--- src/rtl/tlp_recv_ext.sv ---
// Avalon-ST 64-bit PCIe RX decoder: MRd/MWr (3DW/4DW) become register actions, CplD payloads stream to c2f.
// Action word: [63:62] kind (01 read, 10 write), [55:48] chan, read: [47:32] reqID [31:24] tag, write: [31:0] data.
module tlp_recv_ext #(
  parameter int CHAN_BITS  = 6,
  parameter int MAX_CMP_QW = 16,
  parameter bit ENABLE_4DW = 1'b1
) (
  input  logic        pcieClk_in,
  input  logic        pcieRst_in,
  input  logic [63:0] rxData_in,
  input  logic        rxValid_in,
  output logic        rxReady_out,
  input  logic        rxSOP_in,
  input  logic        rxEOP_in,
  output logic [63:0] actData_out,
  output logic        actValid_out,
  input  logic        actReady_in,
  output logic [63:0] c2fData_out,
  output logic        c2fValid_out,
  input  logic        c2fReady_in,
  output logic        c2fLast_out,
  output logic [15:0] errCount_out
);
  localparam int QW_W = $clog2(MAX_CMP_QW) + 1;

  typedef enum logic [3:0] {
    S_IDLE, S_RD1, S_RD4, S_WR1, S_WR4A, S_WR4D, S_CMP1, S_CMP_DATA, S_DRAIN
  } state_t;

  state_t          r_state, w_stateNxt;
  logic            r_live, r_actValid;
  logic [63:0]     r_actData;
  logic [15:0]     r_errCnt;
  logic [15:0]     r_reqId;
  logic [7:0]      r_tag;
  logic [31:0]     r_addr;
  logic [QW_W-1:0] r_nQw, r_qwLeft;

  logic            w_en, w_take, w_err, w_actLd, w_capHdr, w_capCmp, w_capAddr, w_chanErr;
  logic [63:0]     w_actNxt;
  logic [1:0]      w_fmt;
  logic [4:0]      w_typ;
  logic [9:0]      w_len;
  logic [10:0]     w_dwCnt, w_nQw;
  logic [31:0]     w_addr;
  logic [7:0]      w_chan;

  function automatic logic [63:0] genRegRead(input logic [7:0] chan, input logic [15:0] reqId,
                                             input logic [7:0] tag);
    return {2'b01, 6'd0, chan, reqId, tag, 24'd0};
  endfunction

  function automatic logic [63:0] genRegWrite(input logic [7:0] chan, input logic [31:0] data);
    return {2'b10, 6'd0, chan, 16'd0, data};
  endfunction

  // r_live keeps every output quiet for one cycle after reset is released
  assign w_en    = r_live && !pcieRst_in;
  assign w_take  = rxValid_in && rxReady_out;
  assign w_fmt   = rxData_in[30:29];
  assign w_typ   = rxData_in[28:24];
  assign w_len   = rxData_in[9:0];
  assign w_dwCnt = {(w_len == 10'd0), w_len};
  assign w_nQw   = 11'(w_dwCnt[10:1]) + 11'(w_dwCnt[0]);

  assign w_addr    = (r_state == S_RD4 || r_state == S_WR4A) ? rxData_in[63:32] :
                     (r_state == S_WR4D) ? r_addr : rxData_in[31:0];
  assign w_chanErr = (w_addr >> (3 + CHAN_BITS)) != 32'd0;

  always_comb begin
    w_chan = '0;
    w_chan[CHAN_BITS-1:0] = w_addr[3 +: CHAN_BITS];
  end

  always_ff @(posedge pcieClk_in) begin
    if (pcieRst_in) r_state <= S_IDLE;
    else            r_state <= w_stateNxt;
  end

  always_comb begin
    w_stateNxt = r_state;
    w_err      = 1'b0;
    w_actLd    = 1'b0;
    w_actNxt   = '0;
    w_capHdr   = 1'b0;
    w_capCmp   = 1'b0;
    w_capAddr  = 1'b0;
    if (w_take) begin
      case (r_state)
        S_IDLE: if (rxSOP_in) begin
          if (w_fmt == 2'b00 && w_typ == 5'd0 && (w_len == 10'd1 || w_len == 10'd2)) begin
            w_capHdr = 1'b1; w_stateNxt = S_RD1;
          end else if (ENABLE_4DW && w_fmt == 2'b01 && w_typ == 5'd0 &&
                       (w_len == 10'd1 || w_len == 10'd2)) begin
            w_capHdr = 1'b1; w_stateNxt = S_RD4;
          end else if (w_fmt == 2'b10 && w_typ == 5'd0 && w_len == 10'd1) begin
            w_stateNxt = S_WR1;
          end else if (ENABLE_4DW && w_fmt == 2'b11 && w_typ == 5'd0 && w_len == 10'd1) begin
            w_stateNxt = S_WR4A;
          end else if (w_fmt == 2'b10 && w_typ == 5'b01010 && w_nQw <= 11'(MAX_CMP_QW)) begin
            w_capCmp = 1'b1; w_stateNxt = S_CMP1;
          end else begin
            w_err = 1'b1;
          end
        end
        S_RD1, S_RD4: begin
          if (w_chanErr || (r_state == S_RD4 && rxData_in[31:0] != 32'd0)) w_err = 1'b1;
          else begin
            w_actLd = 1'b1; w_actNxt = genRegRead(w_chan, r_reqId, r_tag); w_stateNxt = S_IDLE;
          end
        end
        S_WR1: begin
          if (w_chanErr) w_err = 1'b1;
          else begin
            w_actLd = 1'b1; w_actNxt = genRegWrite(w_chan, rxData_in[63:32]); w_stateNxt = S_IDLE;
          end
        end
        S_WR4A: begin
          w_capAddr = 1'b1; w_stateNxt = S_WR4D;
        end
        S_WR4D: begin
          if (w_chanErr) w_err = 1'b1;
          else begin
            w_actLd = 1'b1; w_actNxt = genRegWrite(w_chan, rxData_in[31:0]); w_stateNxt = S_IDLE;
          end
        end
        // A completion ending on its second header beat carries no payload: malformed
        S_CMP1: begin
          if (rxEOP_in) w_err = 1'b1;
          else          w_stateNxt = S_CMP_DATA;
        end
        S_CMP_DATA: begin
          if (r_qwLeft == QW_W'(1)) begin
            if (rxEOP_in) w_stateNxt = S_IDLE;
            else          w_err = 1'b1;
          end else if (rxEOP_in) begin
            w_err = 1'b1;
          end
        end
        S_DRAIN: if (rxEOP_in) w_stateNxt = S_IDLE;
        default: w_stateNxt = S_IDLE;
      endcase
      if (w_err) w_stateNxt = rxEOP_in ? S_IDLE : S_DRAIN;
    end
  end

  // Payload bypasses all registers; the odd upper DW is left for the sink to ignore
  always_comb begin
    rxReady_out  = w_en && !(r_actValid && !actReady_in);
    c2fValid_out = 1'b0;
    c2fLast_out  = 1'b0;
    if (r_state == S_CMP_DATA) begin
      rxReady_out  = w_en && c2fReady_in;
      c2fValid_out = w_en && rxValid_in;
      c2fLast_out  = c2fValid_out && (r_qwLeft == QW_W'(1) || rxEOP_in);
    end
  end

  assign c2fData_out  = rxData_in;
  assign actData_out  = r_actData;
  assign actValid_out = r_actValid && w_en;
  assign errCount_out = w_en ? r_errCnt : 16'd0;

  always_ff @(posedge pcieClk_in) begin
    if (pcieRst_in) begin
      r_live     <= 1'b0;
      r_actValid <= 1'b0;
      r_actData  <= '0;
      r_errCnt   <= '0;
      r_nQw      <= '0;
      r_qwLeft   <= '0;
    end else begin
      r_live <= 1'b1;
      if (w_actLd) begin
        r_actValid <= 1'b1;
        r_actData  <= w_actNxt;
      end else if (actReady_in) begin
        r_actValid <= 1'b0;
      end
      if (w_err && r_errCnt != 16'hFFFF) r_errCnt <= r_errCnt + 16'd1;
      if (w_capCmp) r_nQw <= QW_W'(w_nQw);
      if (w_take && r_state == S_CMP1)           r_qwLeft <= r_nQw;
      else if (w_take && r_state == S_CMP_DATA)  r_qwLeft <= r_qwLeft - 1'b1;
    end
  end

  always_ff @(posedge pcieClk_in) begin
    if (w_capHdr) begin
      r_reqId <= rxData_in[63:48];
      r_tag   <= rxData_in[47:40];
    end
    if (w_capAddr) r_addr <= rxData_in[63:32];
  end
endmodule

--- config.mk ---
export PLATFORM = ihp-sg13g2
export DESIGN_NAME = tlp_recv_ext
export DESIGN_NICKNAME = d
export VERILOG_FILES = /design/src/rtl/tlp_recv_ext.sv
export SDC_FILE = /design/constraint.sdc
export NUM_CORES = 1
export LEC_CHECK = 0
export ABC_AREA = 1
export BUFFER_PORTS_ARGS = -buffer_cell sg13g2_buf_2
export CORE_MARGIN = 20
export CORE_UTILIZATION = 45
export CTS_CLUSTER_SIZE = 7
export DETAILED_ROUTE_END_ITERATION = 7
export PLACE_DENSITY_LB_ADDON = 0.2
export SETUP_SLACK_MARGIN = 0.4
export SYNTH_ARGS = -nofsm -noshare
export SYNTH_HDL_FRONTEND = slang
export SYNTH_SLANG_ARGS = --single-unit
--- constraint.sdc ---
create_clock -name pcieClk_in -period 3.15 [get_ports pcieClk_in]
set_input_delay 0.63 -clock pcieClk_in [delete_from_list [all_inputs] [get_ports pcieClk_in]]
set_output_delay 0.63 -clock pcieClk_in [all_outputs]
set_load 0.03 [all_outputs]
* Yosys cells after proc, flatten, opt, wreduce, memory -nomap -nowiden
Cells that the tools add are included.
** Word-level totals
- Register bits :: 152
- Bits in latches :: 0
- RAM bits :: 0
- Bits in read-only memories :: 0
- Input port bits :: 71
- Output and inout bits :: 148
- Word-level logic and storage cells :: 139
- Memories kept :: 0
** Cells by class
- Add/subtract/negate cells :: 3
- $mul :: 0
- Div/mod/pow operators :: 0
- Magnitude comparators :: 1
- Equal/unequal tests :: 22
- Shift operators :: 0
- Mux-type cells :: 63
- Bitwise operators :: 0
- Reductions and logical operators :: 40
** Operators by type and width (number)
- $mux 64 :: 3
- $pmux 64 s3 :: 1
- $mux 32 :: 2
- $reduce_bool 32->1 :: 2
- $mux 63 :: 1
- $mux 4 :: 13
- $mux 1 :: 37
- $pmux 4 s7 :: 1
- $logic_and 1x1->1 :: 22
- $add 16x1->16 const B :: 1
- $eq 4x3->1 const B :: 4
- $mux 16 :: 1
- $ne 16x16->1 const B :: 1
- $ne 3x2->1 const B :: 4
- $add 10x1->11 :: 1
- $le 11x5->1 const B :: 1
- $eq 10x1->1 const B :: 1
- $eq 10x2->1 const B :: 1
- $logic_not 10->1 :: 1
- $mux 5 :: 2
- $eq 4x2->1 const B :: 2
- $ne 7x6->1 const B :: 1
- $reduce_and 7->1 :: 1
- $eq 5x1->1 const B :: 1
- other kinds (16) :: 24

* Depth between registers and ports, before layout
Gate-level depths: netlist of run 1.
- Depth after elaboration :: 14
- Gate-level depth with buffers :: 21
- Mapped depth without buffers :: 18

* Worst setup path before layout of run 1
No wires, ideal clock.
- Path type :: input port to flip-flop
- Start point :: input port pcieRst_in
- End point :: register r_actData[14], in the netlist actData_out[14]
- Library setup time :: 0.127 ns
- Arrival time :: 2.141 ns
- Required time :: 3.023 ns
- Slack :: 0.883 ns
- Cell stages on the path :: 17
- Buffers on the path :: 6
- Cell sequence :: buf_1 -> inv_2 -> nand2_1 -> buf_2 -> nor3_2 -> and2_1 -> buf_4 -> nand3_1 -> nor2_2 -> inv_2 -> nand2_2 -> buf_8 -> inv_4 -> buf_16 -> buf_16 -> nand2_2 -> a21oi_2
** On the way
- Cells in the longest elaborated chain, start to end :: 6
- Elaborated cells on any way between the ends :: 8
- Classes of those cells :: 3 x mux; 5 x reduce/logical
** Ends and longest elaborated chain
- from (decl) :: line 9 : input logic pcieRst_in,
- $logic_not 1->1 * :: line 58 : assign w_en = r_live && !pcieRst_in;
- $logic_and 1x1->1 * :: line 58
- $logic_and 1x1->1, on equally long branches :: line 149, 153
- $mux 1 * :: line 152 : if (r_state == S_CMP_DATA) begin
- net rxReady_out :: line 12 : output logic rxReady_out,
- $logic_and 1x1->1 * :: line 59 : assign w_take = rxValid_in && rxReady_out;
- $mux 64 or $mux 1 (tied branches) :: line 88 : if (w_take) begin
- to (signal assigned) :: line 176 : r_actData <= w_actNxt;
- to (decl) :: line 32 : logic [63:0] r_actData;
The timed path passes the listed nets; every way through them passes the cells marked *.
A chain may end at the register's enable or synchronous reset.

* Worst setup path after layout of run 1
- Start point :: register r_state[2]
- End point :: register r_actData[52], in the netlist actData_out[52]
** On the way
- Cells in the longest elaborated chain, start to end :: 8
- Elaborated cells on any way between the ends :: 25
- Classes of those cells :: 6 x eq/ne; 12 x mux; 7 x reduce/logical
** Ends and longest elaborated chain
- from (decl) :: line 30 : state_t r_state, w_stateNxt;
- from (signal assigned) :: line 77 : else r_state <= w_stateNxt;
- $eq 4x3->1, or another cell as far along :: line 67, 89
- $mux 32 or $logic_or 1x1->1 (tied branches) :: line 67, 66
- $mux 32 :: line 66 : assign w_addr = (r_state == S_RD4 || r_state == S_WR4A) ? rxData_in[63:32] :
- $reduce_bool 32->1 :: line 68 : assign w_chanErr = (w_addr >> (3 + CHAN_BITS)) != 32'd0;
- $logic_or 1x1->1 :: line 107 : if (w_chanErr || (r_state == S_RD4 && rxData_in[31:0] != 32'd0)) w_err = 1'b1;
- $mux 63 or $mux 1 (tied branches) :: line 107
- $pmux 64 s3 or $pmux 1 s2 (tied branches) :: line 89 : case (r_state)
- $mux 64 or $mux 1 (tied branches) :: line 88
Parallel ways exist; a longest one is shown, timed or not.

==> reports/results.ini, run 1 <==
[status]
status=finished, violations left
violations=max-fanout violations

[cts]
clk_pin_slew_ps=30
cts_root_buffer=buf_8
cts_hold_buf=0
post-cts-setup-buffer-count=0
cts_tree=done
cts.path.max_buffers=3
clock_latency_ps=370
cts_made_buffers=49
cts_resized=0
htreeDepth=5
clock-sinks=141

[setup_path]
cp_max_fo=8
crit_start=r_state[2]$_SDFFE_PP0P_
arrival_ps=2680
critPathKind=register to register
r2r_end=actData_out[52]$_SDFFE_PP0P_
r2r_cells=17
cp-start-kind=register
timing.rr.start=r_state[2]$_SDFFE_PP0P_
r2r_setup_slack_ps=720
end_kind=register
endpoint=actData_out[52]$_SDFFE_PP0P_
required_ps=3400

[sta]
rsz0062_at_grt=false
setup_violations=0
relSlewSlack=0.861
drv_slew=0
fmax_ghz=0.411
fin_crit_sh=0.772
min_period_ps=2430
skew_ps=12.0
finalHoldViolCount=0
setup_tns_ps=0
drv_fanout=1
worst_pin_slew_ps=348

[worst_hold_path]
whs_path_depth=2
hp-class=register to register

[die]
io_pins=219
fp.dieArea_sq_um=47700
start_util=0.462
taps=0
die_height_um=218
die_x_um=218
num_rows=46
coreArea_sq_um=31000

[grt]
antenna_found_initial=0
grt_pass1_wl_mm=52.2
track_usage=0.0970
grt_max_degree=17
gr-total-overflow=0
first_global_vias=7471

[cells_and_area]
drive_above_1_share=0.248
utilization=0.585
nets=1398
insertedDiodeCount=0
syn_to_final_growth_pct=26.6

[pwr]
p_per_area_nw_per_um2=269
leakage_nw=902
ir_drop_uv=10700

[detailed_routing]
drt-total-wl_mm=34.9
drt_iter0_markers=398
ant_nets=0
drc_errors=0
first_pass_iters=4
via_per_inst=5.39
routedWlPerCell_um=26.1
via_count=7214

[synth]
syn_area_per_cell_sq_um=14.6
ys_ff_latch=141
ys_seq_area_frac=0.483
syn_inst=977
yosysWarnings=1
ys_types=35
netlist_area_sq_um=14300

[flow_run]
drv_cap=0

[placement]
hpwl_mm=28.6
io_buffers=210
place.gp.congestion=0.607

==> kinds of logic (layout without fill, tap and decap cells) <==
group | Yosys count | after routing | synth area share
compound gates | 211 | 211 | 0.144
xor+xnor | 9 | 9 | 0.00913
simple gates | 403 | 403 | 0.237
mux | 5 | 5 | 0.00634
flops | 141 | 141 | 0.483
other cells | 2 | 149 | 0.00101
buf+inv | 206 | 420 | 0.119
==> per-stage QoR <==
stage	setup slack (ps)	total power [mW]	cell area [sq um]	hold slack (ps)	instances
4_1_cts	792	4.89	18100	290	1338
3_5_place_dp	645	2.71	16500	282	1276
5_1_grt	514	5.01	18100	308	1338
6_report	719	4.86	18100	290	1338
3_3_place_gp	745	2.71	16500	278	1276
2_1_floorplan	883	2.62	15400	266	1124
==> layout by cell type, fill, tap and decap left out, drive strengths merged <==
cell type | netlist | routed
xnor2 | 9 | 9
and3 | 1 | 1
tiehi | 1 | 141
nand2 | 164 | 164
a21oi | 50 | 50
mux2 | 5 | 5
a21o | 2 | 2
and2 | 10 | 10
buf | 126 | 327
nor2b | 19 | 19
nand4 | 2 | 2
o21ai | 107 | 107
nor3 | 28 | 28
a221oi | 5 | 5
dfrbpq | 141 | 141
tielo | 1 | 8
nand2b | 17 | 17
a22oi | 47 | 47
nor4 | 4 | 4
nand3b | 2 | 2
nor2 | 123 | 123
nand3 | 33 | 33
inv | 80 | 93
==> worst min path at each step <==
stage,startpoint,end,slack (ps)
3_5_place_dp,r_addr[11]$_DFFE_PP_,r_addr[11]$_DFFE_PP_,280
4_1_cts,r_addr[11]$_DFFE_PP_,r_addr[11]$_DFFE_PP_,290
2_1_floorplan,r_tag[7]$_DFFE_PP_,r_tag[7]$_DFFE_PP_,270
6_report,r_addr[11]$_DFFE_PP_,r_addr[11]$_DFFE_PP_,290
5_1_grt,r_addr[15]$_DFFE_PP_,r_addr[15]$_DFFE_PP_,310
3_3_place_gp,r_addr[13]$_DFFE_PP_,r_addr[13]$_DFFE_PP_,280
==> flip-flops by register name, summed over array words and instances, names as in the netlist <==
signal and count:
r_reqId 16, r_tag 8, r_errCnt 16, r_live 1, actData_out 56, r_nQw 5, r_state 4, r_addr 29
r_qwLeft 5, r_actValid 1
==> synth_stat cells (all sizes together) <==
| cell type | count | share of area |
|---|---|---|
| nor2b | 19 | 0.013 |
| and3 | 1 | 0.00089 |
| nor3 | 28 | 0.020 |
| a21oi | 50 | 0.034 |
| mux2 | 5 | 0.0063 |
| tiehi | 1 | 0.00051 |
| inv | 80 | 0.033 |
| nor2 | 123 | 0.067 |
| nand2 | 164 | 0.092 |
| tielo | 1 | 0.00051 |
| dfrbpq | 141 | 0.48 |
| xnor2 | 9 | 0.0091 |
| nand3 | 33 | 0.021 |
| nor4 | 4 | 0.0030 |
| and2 | 10 | 0.0063 |
| nand3b | 2 | 0.0018 |
| nand2b | 17 | 0.011 |
| o21ai | 107 | 0.068 |
| a21o | 2 | 0.0018 |
| a22oi | 47 | 0.036 |
| a221oi | 5 | 0.0051 |
| nand4 | 2 | 0.0015 |
| buf | 126 | 0.087 |
==> layer usage <==
metal / vias up / wire (um) / global-route usage
Metal5: - / 2 / 0
Metal2: 3243 / 17700 / 0.233
Metal4: 2 / 1390 / 0.00258
Metal1: 3812 / - / -
Metal3: 157 / 15800 / 0.161
==> critical path, cell delays in order, from the launching register on <==
cell and delay (ps):
dfrbpq_1 230, nor2_2 110, nand3_1 290, nand2_2 140, inv_1 170, nor3_1 160
a21oi_1 90, nor2_2 80, nand3_1 100, buf_1 140, nor2_2 100, inv_2 60
nand2_2 110, buf_1 180, buf_1 170, nand2_1 70, o21ai_1 50, nor2_1 50
==> final cells by class <==
cell class                      count  area (sq um)
Fill cell                        1729         12900
Tie cell                          149          1080
Sequential cell                   141          6910
Timing Repair Buffer              278          2400
Inverter                           80           466
Clock inverter                     13          70.8
Clock buffer                       49          1500
Multi-Input combinational cell    628          5680
==> power breakdown <==
part           internal, mW  switching, mW
clock                  1.52          0.655
sequential             2.44        0.00525
combinational        0.0737          0.172
total                  4.03          0.832
Power figures use the tool's default switching activity.
==> run 2, diff against run 1 <==
- clock period: 3.15 -> 2.1 ns (I/O delays scaled with it)
==> run 2 against run 1 <==
  * Fmax increased by 31%
  * Critical path depth increased by 2
  * Non-clock buffer count increased by 111
  * Sequential power increased by 50%
  * Via count increased by 7.9%
  * The run still ends with max-fanout violations unresolved
  * Die area unchanged
  * Largest cell class unchanged
  * Clock skew decreased by 6.2 ps
  * Power increased by 50%
  * Critical path type unchanged
  * Final area increased by 11%
  * Final cell count increased by 8.3%
==> reports/results.ini, run 2 (synthesis gave the netlist of run 1 again) <==
[status]
status=finished, violations left
violations=max-fanout violations

[setup_path]
critPathSlowestCell=dfrbpq_2
r2r_setup_slack_ps=250
r2r_cells=19
timing.rr.start=r_state[3]$_SDFFE_PP0P_
arrival_ps=2100
end_kind=register
cp-start-kind=register
r2r_end=actData_out[24]$_SDFFE_PP0P_
critPathKind=register to register
cp_max_fo=8
crit_chain=inv_2 -> nand2_2 -> nor3_2 -> buf_8 -> buf_16 -> a21oi_2 -> nand2_1 -> nand2b_1 -> nor2_2 -> nand3_1 -> buf_2 -> nor2_2 -> inv_2 -> nand2_2 -> buf_8 -> inv_8 -> buf_16 -> o21ai_1 -> a21oi_2
required_ps=2350
crit_path_max_incr_delay_ps=200

[cts]
cts_hold_buf=0
cts_tree=done
cts.path.max_buffers=3
htreeDepth=5
cts_root_buffer=buf_8
clk_pin_slew_ps=20
clock-sinks=141
cts_made_buffers=49
clock_latency_ps=370

[die]
num_rows=46
io_pins=219
die_x_um=218
die_height_um=218
coreArea_sq_um=31000
fp.dieArea_sq_um=47700
start_util=0.462
taps=0

[detailed_routing]
first_pass_iters=5
routedWlPerCell_um=26.0
ant_nets=0
via_count=7786
drt_iter0_markers=422
drt-total-wl_mm=37.6
drc_errors=0
via_per_inst=5.37

[grt]
grt_max_degree=17
antenna_found_initial=0
first_global_vias=7968
track_usage=0.102
grt_pass1_wl_mm=55.6
gr-total-overflow=0

[sta]
drv_fanout=1
relSlewSlack=0.861
drv_slew=0
setup_violations=0
rsz0062_at_grt=true
fin_crit_sh=0.881
worst_pin_slew_ps=349
skew_ps=5.86
finalHoldViolCount=0
fin_hold_ws_ps=253
min_period_ps=1850
fmax_ghz=0.541
setup_tns_ps=0

[cells_and_area]
stdcell_area_sq_um=20000
drive_above_1_share=0.315
most-common-layout-cells=buf_2 (229), tiehi (141), dfrbpq_1 (135)
mostFrequentLayoutCell=buf_2
syn_to_final_growth_pct=40.1
n_fill_cell=1627
insertedDiodeCount=0
nets=1509
largest_reg_flops=56
utilization=0.647

[pwr]
cellInternalPower_mw=6.07
sw_frac_of_total=0.171
p_clk_frac=0.444
leakage_nw=821
p_sw_mw=1.25
ir_drop_uv=19500
p_per_area_nw_per_um2=365
seqPwrFrac=0.502
power_mw=7.32
p_comb_frac=0.054

[worst_hold_path]
min_from=pcieRst_in
min_to=actData_out[34]$_SDFFE_PP0P_
hp-class=input port to register
whs_path_depth=2

[placement]
place.gp.congestion=0.588
io_buffers=210
placed_cell_area_sq_um=17000
hpwl_mm=29.5

[flow_run]
drv_cap=0

-- run 2: cell count changes in the layout (fill, tap and decap cells not counted), moves of 10 or more --
cell / previous run / this run
buf_8: 33 / 61
buf_2: 210 / 229
buf_4: 0 / 10
nand2_1: 129 / 104
nand2_2: 35 / 60
buf_1: 68 / 114
-- run 2: layer usage --
| layer | wire, um | share of wire | GRT usage | vias to the layer above |
|---|---|---|---|---|
| Metal4 | 1640 | 0.044 | 0.00803 | 6 |
| Metal5 | 56 | 0.0015 | 0 | - |
| Metal3 | 15800 | 0.42 | 0.158 | 204 |
| Metal1 | - | - | - | 4042 |
| Metal2 | 20100 | 0.54 | 0.254 | 3534 |
-- run 2: worst max-delay path by stage --
stage                                  startpoint                            to  slack (ps)  cells after the start
final                     r_state[3]$_SDFFE_PP0P_  actData_out[24]$_SDFFE_PP0P_         250                     19
after CTS                 r_state[3]$_SDFFE_PP0P_  actData_out[24]$_SDFFE_PP0P_         350                     20
after global routing      r_state[3]$_SDFFE_PP0P_  actData_out[13]$_SDFFE_PP0P_         160                     19
after global placement              rxData_in[31]  actData_out[40]$_SDFFE_PP0P_          60                     14
after detailed placement            rxData_in[12]  actData_out[46]$_SDFFE_PP0P_          30                     16
after floorplan                        pcieRst_in  actData_out[14]$_SDFFE_PP0P_         160                     17
-- run 2: final cells by class --
cell class,count,area (sq um),share of cell area
timing repair buffer,389,4070,0.203
tie,149,1080,0.0540
sequential,141,6920,0.345
inverter,80,501,0.0250
clock buffer,49,1500,0.0751
clock inverter,13,70.8,0.00353
multi-input combinational,628,5890,0.294
-- run 2: per-stage QoR --
step / cells / setup slack (ps)
3_5_place_dp: 1311 / 29.4
6_report: 1449 / 251
2_1_floorplan: 1124 / 155
3_3_place_gp: 1311 / 55.2
5_1_grt: 1449 / 161
4_1_cts: 1426 / 346
-- run 2: power groups by stage --
stage	Combinational [mW]	Clock, mW	Sequential, mW
6_report	0.399	3.25	3.67
5_1_grt	0.433	3.43	3.67
4_1_cts	0.379	3.29	3.67
3_5_place_dp	0.369	0	3.70
3_3_place_gp	0.367	0	3.70
2_1_floorplan	0.244	0	3.70
-- run 2: what timing repair did --
action / CTS / global route
setup endpoints to repair: 121 / 133
cloned: 0 / 0
setup buffers: 53 / 23
gates resized for setup: 61 / 92
pin swaps: 23 / 43
-- run 2: worst max-delay path: cells and delay by family (launching register included) --
kind                   cells  cell delay [ps]
DFF                        1              200
AOI/OAI and AO/OA          3              220
and+or+nand+nor            8              680
buffers and inverters      8              620
